$ cat config.mk
export PLATFORM = ihp-sg13g2
export DESIGN_NAME = debug_display_mux
export DESIGN_NICKNAME = d
export VERILOG_FILES = /design/src/rtl/debug_display_mux.sv
export SDC_FILE = /design/constraint.sdc
export NUM_CORES = 1
export LEC_CHECK = 0
export BUFFER_PORTS_ARGS = -buffer_cell sg13g2_buf_2
export CAP_MARGIN = 20
export CORE_MARGIN = 35
export CORE_UTILIZATION = 55
export CTS_BUF_LIST = sg13g2_buf_16
export DETAILED_ROUTE_END_ITERATION = 8
export GPL_TIMING_DRIVEN = 0
export MAX_ROUTING_LAYER = Metal4
export PLACE_DENSITY = 0.89
export SETUP_SLACK_MARGIN = 0.05
export SYNTH_ARGS = -nofsm -noshare
export SYNTH_HDL_FRONTEND = slang
export SYNTH_SLANG_ARGS = --single-unit
$ cat constraint.sdc
create_clock -name Clk -period 1.9 [get_ports Clk]
set_input_delay 0.38 -clock Clk [delete_from_list [all_inputs] [get_ports Clk]]
set_output_delay 0.38 -clock Clk [all_outputs]
set_load 0.02 [all_outputs]
$ cat src/rtl/debug_display_mux.sv
// Debug display multiplexer: selects one probe channel (manual, auto-scan or
// snapshot), registers it, and drives an active-low 7-segment hex decode of it.
module debug_display_mux #(
    parameter int NUM_CH = 8,
    parameter int DATA_W = 16,
    parameter int DWELL  = 50000000,
    localparam int DIGITS = DATA_W / 4,
    localparam int SW_W   = $clog2(NUM_CH)
) (
    input  logic                     Clk,
    input  logic                     Reset,
    input  logic [NUM_CH*DATA_W-1:0] probe_bus,
    input  logic [SW_W-1:0]          sel,
    input  logic [1:0]               mode,
    input  logic                     step,
    output logic [SW_W-1:0]          cur_ch,
    output logic [DATA_W-1:0]        disp_val,
    output logic                     frozen,
    output logic [DIGITS*7-1:0]      seg
);

    localparam int CNT_W = $clog2(DWELL);
    localparam logic [CNT_W-1:0] CNT_LAST = CNT_W'(DWELL - 1);
    localparam logic [SW_W-1:0]  CH_LAST  = SW_W'(NUM_CH - 1);

    localparam logic [1:0] MODE_AUTO = 2'b01;
    localparam logic [1:0] MODE_SNAP = 2'b10;

    logic [SW_W-1:0]   cur_ch_q, cur_ch_d;
    logic [CNT_W-1:0]  cnt_q, cnt_d;
    logic [DATA_W-1:0] disp_q, disp_d;
    logic              frozen_q, frozen_d;
    logic [DATA_W-1:0] ch_val_s;
    logic [SW_W-1:0]   ch_next_s;
    logic              sel_ok_s;

    // Active-low abcdefg pattern for one hex nibble (bit 6 = a, bit 0 = g).
    function automatic logic [6:0] hex7(input logic [3:0] nib);
        logic [6:0] s;
        case (nib)
            4'h0:    s = 7'b0000001;
            4'h1:    s = 7'b1001111;
            4'h2:    s = 7'b0010010;
            4'h3:    s = 7'b0000110;
            4'h4:    s = 7'b1001100;
            4'h5:    s = 7'b0100100;
            4'h6:    s = 7'b0100000;
            4'h7:    s = 7'b0001111;
            4'h8:    s = 7'b0000000;
            4'h9:    s = 7'b0000100;
            4'hA:    s = 7'b0001000;
            4'hB:    s = 7'b1100000;
            4'hC:    s = 7'b0110001;
            4'hD:    s = 7'b1000010;
            4'hE:    s = 7'b0110000;
            4'hF:    s = 7'b0111000;
            default: s = 7'b1111111;
        endcase
        return s;
    endfunction

    // Channel mux, select qualification and next-channel wrap.
    always_comb begin
        ch_val_s = probe_bus[cur_ch_q*DATA_W +: DATA_W];
        sel_ok_s = (int'(sel) < NUM_CH);
        if (cur_ch_q == CH_LAST) begin
            ch_next_s = '0;
        end else begin
            ch_next_s = cur_ch_q + SW_W'(1);
        end
    end

    // Next-state: channel pointer, dwell counter, display register, freeze flag.
    always_comb begin
        cur_ch_d = cur_ch_q;
        cnt_d    = '0;
        disp_d   = disp_q;
        frozen_d = (mode == MODE_SNAP);

        case (mode)
            MODE_AUTO: begin
                // A step on the terminal-count cycle still advances only once.
                if (step || (cnt_q == CNT_LAST)) begin
                    cur_ch_d = ch_next_s;
                    cnt_d    = '0;
                end else begin
                    cnt_d    = cnt_q + CNT_W'(1);
                end
            end
            default: begin
                if (sel_ok_s) begin
                    cur_ch_d = sel;
                end else begin
                    cur_ch_d = cur_ch_q;
                end
            end
        endcase

        // Freeze keys off the live mode input so the hold starts on the first edge.
        if ((mode != MODE_SNAP) || step) begin
            disp_d = ch_val_s;
        end else begin
            disp_d = disp_q;
        end
    end

    // State registers, asynchronously cleared.
    always_ff @(posedge Clk or posedge Reset) begin
        if (Reset) begin
            cur_ch_q <= '0;
            cnt_q    <= '0;
            disp_q   <= '0;
            frozen_q <= 1'b0;
        end else begin
            cur_ch_q <= cur_ch_d;
            cnt_q    <= cnt_d;
            disp_q   <= disp_d;
            frozen_q <= frozen_d;
        end
    end

    assign cur_ch   = cur_ch_q;
    assign disp_val = disp_q;
    assign frozen   = frozen_q;

    for (genvar g = 0; g < DIGITS; g++) begin : g_digit
        assign seg[g*7 +: 7] = hex7(disp_q[g*4 +: 4]);
    end

endmodule

==> out/metrics.cfg, run 1 <==
[place]
dp_worst_setup_slack_ps = 269.5
place_congestion = 0.7915
numPortBuffers = 183
hpwl_mm = 20.28

[logic_synthesis]
yosysTopAreaCell = dfrbpq_1
synthesis.nets = 567
synth_common_cells = nor2_1 (64), dfrbpq_1 (46), o21ai_1 (40)
ys_types = 27
syn-mean-instance-area_um2 = 16.03
ys.flop_type = dfrbpq_1
synthTopCellsByArea = dfrbpq_1 (33%), mux4_1 (18%), nor2_1 (6.7%)
synth_most_common_cell = nor2_1
syn-cell-area_um2 = 6907
yosys_warnings = 1
synth_seq_cells = 46
synth_top_cell_area_share = 0.3262
netlist_instances = 431
ys_seq_area_frac = 0.3262

[cts]
cts_buffers = 9
htree_levels = 3
tritoncts = done
post-cts-setup-buffers = 0
hold_buffers = 0
clk_latency_ps = 160
cts.path.max_buffers = 2
cts_resized = 0
clkSinkCount = 46
clockRootBuffer = buf_16
path_clk_slew_ps = 20

[critical_path]
path_buf_inv = 3
crit_family = buffers and inverters
worstPathRequired_ps = 1940
worst_path_most_repeated_cell = buf_2
path_class = reg2reg
worst_path_max_delay_cell = buf_1
max_stage_delay_ps = 380
endpoint_kind = register
worst-path-max-fanout = 8
path_cells = buf_2 -> buf_2 -> buf_1 -> mux4_1 -> mux2_1 -> nor2_1 -> a21oi_1
cp-start-kind = register
crit_arrival_ps = 1680

[sta]
slew_headroom = 0.8235
period_needed_ps = 1644
final_max_slew_viol_count = 0
fin_crit_sh = 0.8653
fmax_mhz = 608.2
final_hold_viol_count = 0
rsz0062_at_grt = false
finalSetupViolCount = 0
tightest_slew_ps = 442.5
final.setup.worst_slack_ps = 255.9
holdWs_ps = 320.4
finClkSkew_ps = 2.465
drv_fanout = 0
finalSetupTns_ps = 0

[power]
p_int_uw = 2652
power.share.sequential = 0.386
irDropWorstVdd_mv = 6.985
switching_power_uw = 1054
power.total_uw = 3706
sw_frac_of_total = 0.2843
cellLeakagePower_uw = 0.2385
p_clk_frac = 0.266
power_density_nw_per_um2 = 402.0
pwr-share-comb = 0.348

[floorplan]
rows = 28
start_util = 0.5835
taps = 0
die-area_um2 = 33150
die_y_um = 182.1
core-area_um2 = 11840
pin_count = 184
dieWidth_um = 182.1

[global_route]
grt_pass1_wl_mm = 32.86
grt_pass1_vias = 4032
grt_usage = 0.1242
antenna_found_initial = 0
grt_overflow = 0
grt_max_degree = 9

[routing]
wirelength_mm = 23.24
drt-vias-per-instance = 6.449
drt_iter0_drc = 319
wl_metal3_mm = 9.256
via_count = 4237
wl_per_cell_um = 35.37
wl_metal2_mm = 12.77
drtPass1Iterations = 4
drc = 0
wl_metal4_mm = 1.208
antenna_left = 0
dr.max_layer_used = Metal4

[run_status]
outcome = finished clean

[finish]
synthToLayoutAreaGrowth_pct = 33.46
num_antenna_cells = 0
layout.nets = 793
drive_gt1_frac = 0.3135

[min_path]
worstHoldPathType = reg2reg

[flow_run]
cap_viol_max_count = 0

[power by group through the flow]
| stage | logic [µW] | registers [µW] | clock network (µW) |
|---|---|---|---|
| CTS | 1290 | 1430 | 996 |
| global route | 1380 | 1440 | 1030 |
| finish | 1290 | 1430 | 985 |
| detailed placement | 1280 | 1440 | 0 |
| floorplan | 738 | 1470 | 0 |
| global placement | 1210 | 1440 | 0 |
[worst reg2reg max path: stages, from the launching register on]
cell and delay, ps:
dfrbpq_1 190, buf_2 190, buf_2 180, buf_1 380, mux4_1 340, mux2_1 140
nor2_1 70, a21oi_1 40
[kinds of logic (layout without fill, tap and decap cells)]
| logic type | after synthesis | in the layout | share of synthesized area |
|---|---|---|---|
| mux | 47 | 47 | 0.2159 |
| buf+inv | 60 | 286 | 0.07618 |
| xor+xnor | 28 | 28 | 0.05884 |
| flops | 46 | 46 | 0.3262 |
| compound gates | 80 | 80 | 0.1074 |
| simple gates | 170 | 170 | 0.2154 |
[area by class of cell]
type	count	area [µm²]
clock inverter	2	10.89
sequential	46	2253
inverter	18	97.98
timing repair buffer	215	1892
multi-input combinational	325	4128
clock buffer	9	408.2
buffer	42	428.2
fill	487	2618
[placed cells by master (no fill, tap or decap)]
cell / netlist / routed
and4_1: 6 / 6
nor4_2: 1 / 1
o21ai_1: 40 / 40
or3_1: 2 / 2
nor2b_1: 5 / 5
xnor2_1: 14 / 14
nand4_1: 13 / 13
nand3_1: 15 / 15
dfrbpq_1: 46 / 46
a221oi_1: 1 / 1
mux2_1: 15 / 15
buf_16: 0 / 9
nand2b_1: 10 / 10
nand2_1: 26 / 26
inv_1: 18 / 20
a21o_1: 3 / 3
and2_1: 7 / 7
a21oi_1: 36 / 36
buf_2: 5 / 188
mux4_1: 32 / 32
and3_1: 5 / 5
nor2_1: 64 / 64
nor3_1: 10 / 10
buf_8: 7 / 7
buf_1: 30 / 62
xor2_1: 14 / 14
nor4_1: 5 / 5
nand2b_2: 1 / 1
[routing by layer]
metal,track usage,vias up
Metal3,0.1287,212
Metal5,-,-
Metal1,-,2050
Metal4,0,0
Metal2,0.2428,1975
[flip-flops by register name, summed over array words and instances (netlist names)]
name,flops
cnt_q,26
frozen,1
disp_val,16
cur_ch,3
[worst paths after layout]
path,start,to,slack (ps),depth (start not counted)
worst min register to register,cnt_q[15],cnt_q[15],320,2
max in group asynchronous,Reset,cnt_q[1],720,5
worst min-delay path,cnt_q[15],cnt_q[15],320,2
worst max register to register,cur_ch[2],disp_val[8],260,7
min in group asynchronous,Reset,disp_val[9],630,3
worst max-delay path,cur_ch[2],disp_val[8],260,7
[stage by stage]
step | std cells | utilization | area [µm²]
floorplan | 431 | - | 6907
global placement | 614 | 0.7238 | 8568
detailed placement | 646 | 0.7434 | 8800
CTS | 657 | 0.7788 | 9219
global route | 657 | 0.7788 | 9219
finish | 657 | 0.7788 | 9219
(Power assumes the default switching activity.)
==> run 2: changes to the inputs <==
--- a/config.mk
+++ b/config.mk
@@ -9,7 +9,6 @@
 export CAP_MARGIN = 20
 export CORE_MARGIN = 35
 export CORE_UTILIZATION = 55
-export CTS_BUF_LIST = sg13g2_buf_16
 export DETAILED_ROUTE_END_ITERATION = 8
 export GPL_TIMING_DRIVEN = 0
 export MAX_ROUTING_LAYER = Metal4
==> out/metrics.cfg, run 2 (synthesis gave the netlist of run 1 again) <==
[finish]
final_cells = 657
num_antenna_cells = 0
multiInputGateArea_um2 = 4128
regArea_um2 = 2253
final_common_cell = buf_2
layout.nets = 793
drive_gt1_frac = 0.3135
final_cell_mix = buf_2 (188), nor2_1 (64), buf_1 (62), dfrbpq_1 (46), o21ai_1 (40)
regMostFlops = cnt_q
synthToLayoutAreaGrowth_pct = 29.45
fill_cells = 517
largest_reg_flops = 26

[sta]
period_needed_ps = 1687
final_hold_viol_count = 0
finalSetupTns_ps = 0
holdWs_ps = 295.9
final_max_slew_viol_count = 0
fin_crit_sh = 0.8879
finClkSkew_ps = 3.933
tightest_slew_ps = 434.3
fmax_mhz = 592.8
rsz0062_at_grt = false
slew_headroom = 0.8268
drv_fanout = 0
finalSetupViolCount = 0

[cts]
clk_latency_ps = 230
post-cts-setup-buffers = 0
cts.path.max_buffers = 2
tritoncts = done
hold_buffers = 0
clockRootBuffer = buf_4
cts_buffers = 9
path_clk_slew_ps = 50
cts_resized = 0
clkSinkCount = 46
htree_levels = 3

[critical_path]
crit_family = buffers and inverters
cp-start-kind = register
r2r_setup_slack_ps = 270
worst_path_max_delay_cell = dfrbpq_1
endpoint_kind = output pin
path_cells = buf_1 -> buf_1 -> inv_1 -> nor3_1 -> nand2_1 -> o21ai_1 -> buf_2
max_stage_delay_ps = 190
path_buf_inv = 4
worst_path_most_repeated_cell = buf_1
crit_arrival_ps = 1310
worstPathRequired_ps = 1520
worst-path-max-fanout = 8
path_class = reg2out

[power]
cellLeakagePower_uw = 0.2460
power.total_uw = 3095
irDropWorstVdd_mv = 4.511
power_density_nw_per_um2 = 346.2

[min_path]
worstHoldPathType = in2reg

[routing]
wirelength_mm = 22.99
drt_iter0_drc = 316
drt-vias-per-instance = 6.414
antenna_left = 0
drtPass1Iterations = 5
via_count = 4214
drc = 0
wl_per_cell_um = 34.99

[floorplan]
dieWidth_um = 182.1
pin_count = 184
die-area_um2 = 33150
core-area_um2 = 11840
rows = 28
die_y_um = 182.1
start_util = 0.5835
taps = 0

[global_route]
grt_pass1_wl_mm = 32.45
antenna_found_initial = 0
grt_max_degree = 9
grt_usage = 0.1225
grt_overflow = 0
grt_pass1_vias = 4037

[place]
numPortBuffers = 183
dp_cells = 646
place_congestion = 0.7915
hpwl_mm = 20.28

[flow_run]
cap_viol_max_count = 0

[run_status]
outcome = finished clean

run 2: changes by cell type in the layout (fill, tap and decap cells not counted):
| cell | previous run | this run |
|---|---|---|
| buf_4 | 0 | 9 |
| buf_16 | 9 | 0 |
run 2: power by group:
| part | total (µW) | internal, µW | switching, µW |
|---|---|---|---|
| Clock | 384 | 177 | 206 |
| Sequential | 1420 | 1390 | 31.7 |
| Combinational | 1290 | 565 | 725 |
run 2: layout make-up:
class	instances	area share
Multi-Input combinational cell	325	0.4616
Sequential cell	46	0.2520
Timing Repair Buffer	215	0.2116
Buffer	42	0.04789
Clock buffer	9	0.01461
Inverter	18	0.01096
Clock inverter	2	0.001218
run 2: layer usage:
layer	wire, µm	GRT usage	vias up
Metal5	0	-	-
Metal4	1261	0.0001297	0
Metal3	9225	0.1280	201
Metal2	12500	0.2381	1958
Metal1	-	-	2055
run 2: stage by stage:
step                      setup slack (ps)  instance area, µm²    util
after floorplan                      508.8                6907       -
after global placement               135.0                8568  0.7238
after detailed placement             269.5                8800  0.7434
after CTS                            243.4                8941  0.7554
after global routing                 110.6                8941  0.7554
final                                213.0                8941  0.7554
run 2: worst reg2reg max path, stage delays in order (launching register included):
cell      delay, ps
dfrbpq_1        200
buf_2           180
buf_2           170
buf_1           380
mux4_1          330
mux2_1          140
nor2_1           70
a21oi_1          40
run 2: worst paths after layout:
kind,depth (start not counted),end,from
worst max-delay path,7,seg[13],disp_val[5]
worst min-delay path,2,frozen,mode[0]
worst max register to register,7,disp_val[8],cur_ch[2]
worst min register to register,2,cnt_q[15],cnt_q[15]
max in group asynchronous,5,cnt_q[1],Reset
min in group asynchronous,3,disp_val[9],Reset
==> run 3: changes to the inputs <==
--- a/config.mk
+++ b/config.mk
@@ -13,6 +13,7 @@
 export GPL_TIMING_DRIVEN = 0
 export MAX_ROUTING_LAYER = Metal4
 export PLACE_DENSITY = 0.89
+export RECOVER_POWER = 25
 export SETUP_SLACK_MARGIN = 0.05
 export SYNTH_ARGS = -nofsm -noshare
 export SYNTH_HDL_FRONTEND = slang
==> out/metrics.cfg, run 3 (synthesis gave the netlist of run 1 again) <==
[sta]
rsz0062_at_grt = false
slew_headroom = 0.8268
finClkSkew_ps = 3.950
tightest_slew_ps = 434.3
finalSetupTns_ps = 0
fin_crit_sh = 0.8904
finalSetupViolCount = 0
final_hold_viol_count = 0
drv_fanout = 0
final_max_slew_viol_count = 0
fmax_mhz = 591.1
period_needed_ps = 1692

[routing]
wl_metal2_mm = 12.48
wl_metal4_mm = 1.276
wirelength_mm = 22.99
drt-vias-per-instance = 6.420
drtPass1Iterations = 5
wl_metal3_mm = 9.225
via_count = 4218
drt_iter0_drc = 308
antenna_left = 0
drc = 0
wl_per_cell_um = 34.98

[place]
hpwl_mm = 20.28
numPortBuffers = 183
placed_area_um2 = 8800
place_congestion = 0.7915

[cts]
cts_buffers = 9
cts_resized = 0
clockRootBuffer = buf_4
post-cts-setup-buffers = 0
clk_latency_ps = 230
path_clk_slew_ps = 50
clkSinkCount = 46
hold_buffers = 0
htree_levels = 3
cts.path.max_buffers = 2
tritoncts = done

[critical_path]
crit_family = buffers and inverters
worst_path_most_repeated_cell = buf_1
path_cells = buf_1 -> buf_1 -> inv_1 -> nor3_1 -> nand2_1 -> o21ai_1 -> buf_2
max_stage_delay_ps = 190
r2r-start = cur_ch[2]
endpoint_kind = output pin
crit_arrival_ps = 1310
crit_cells = 7
path_buf_inv = 4
path_class = reg2out
worstPathRequired_ps = 1520
worst-path-max-fanout = 8
cp-start-kind = register
startpoint = disp_val[5]
worst_path_max_delay_cell = dfrbpq_1
ff2ff_path_depth = 7

[global_route]
grt_usage = 0.1225
grt_pass1_wl_mm = 32.45
grt_pass1_vias = 4037
antenna_found_initial = 0
grt_overflow = 0
grt_max_degree = 9

[floorplan]
pin_count = 184
core-area_um2 = 11840
start_util = 0.5835
die_y_um = 182.1
dieWidth_um = 182.1
rows = 28
die-area_um2 = 33150
taps = 0

[power]
cellLeakagePower_uw = 0.2459
power_density_nw_per_um2 = 346.3
irDropWorstVdd_mv = 4.510

[finish]
final_area_um2 = 8938
drive_gt1_frac = 0.3105
regMostFlops = cnt_q
multiInputGateArea_um2 = 4128
num_antenna_cells = 0
fill_cells = 519
synthToLayoutAreaGrowth_pct = 29.39
largest_reg_flops = 26
layout.nets = 793
regArea_um2 = 2253
final_common_cell = buf_2
final_cell_mix = buf_2 (186), buf_1 (64), nor2_1 (64), dfrbpq_1 (46), o21ai_1 (40)

[min_path]
worstHoldStart = mode[0]
worstHoldPathType = in2reg
min_path_cells = 2

[run_status]
outcome = finished clean

[flow_run]
cap_viol_max_count = 0

-- run 3: cell count changes in the layout (fill, tap and decap cells not counted) --
cell | previous run | this run
buf_2 | 188 | 186
buf_1 | 62 | 64
-- run 3: layer usage --
layer   share of wire  track usage  vias up
Metal1              -            -     2055
Metal2           0.54       0.2381     1960
Metal3           0.40       0.1280      203
Metal4          0.056    0.0001297        0
Metal5              0            -        -
-- run 3: metrics by stage --
| step | utilization | power (µW) | hold slack [ps] | cells | worst slack, ps |
|---|---|---|---|---|---|
| after floorplan | - | 2211 | 276.8 | 431 | 508.8 |
| after detailed placement | 0.7434 | 2719 | 310.3 | 646 | 269.5 |
| after global routing | 0.7551 | 3237 | 295.7 | 657 | 110.6 |
| final | 0.7551 | 3095 | 315.4 | 657 | 208.2 |
| after CTS | 0.7554 | 3103 | 277.5 | 657 | 243.4 |
| after global placement | 0.7238 | 2644 | 294.9 | 614 | 135.0 |
-- run 3: area by class of cell --
cell class | instances | share of cell area
clock inverters | 2 | 0.001218
flip-flops and latches | 46 | 0.2521
clock buffers | 9 | 0.01462
multi-input cells | 325 | 0.4618
plain buffers | 42 | 0.04791
inverters | 18 | 0.01096
repair buffers | 215 | 0.2113
-- run 3: final timing paths --
check,end,slack [ps]
setup / recovery,seg[13],210
hold / removal,frozen,320
setup reg to reg,disp_val[8],270
hold reg to reg,cnt_q[15],320
max in group asynchronous,cnt_q[1],770
min in group asynchronous,disp_val[9],580
-- run 3: worst reg2reg max path: stages, from the launching register on --
cell and delay, ps:
dfrbpq_1 200, buf_2 180, buf_2 170, buf_1 380
mux4_1 330, mux2_1 140, nor2_1 70, a21oi_1 40
-- run 3: report_power, final --
part           switching [µW]  internal (µW)
Clock                     206            177
Combinational             725            565
Sequential               31.7           1390
Total                     964           2130
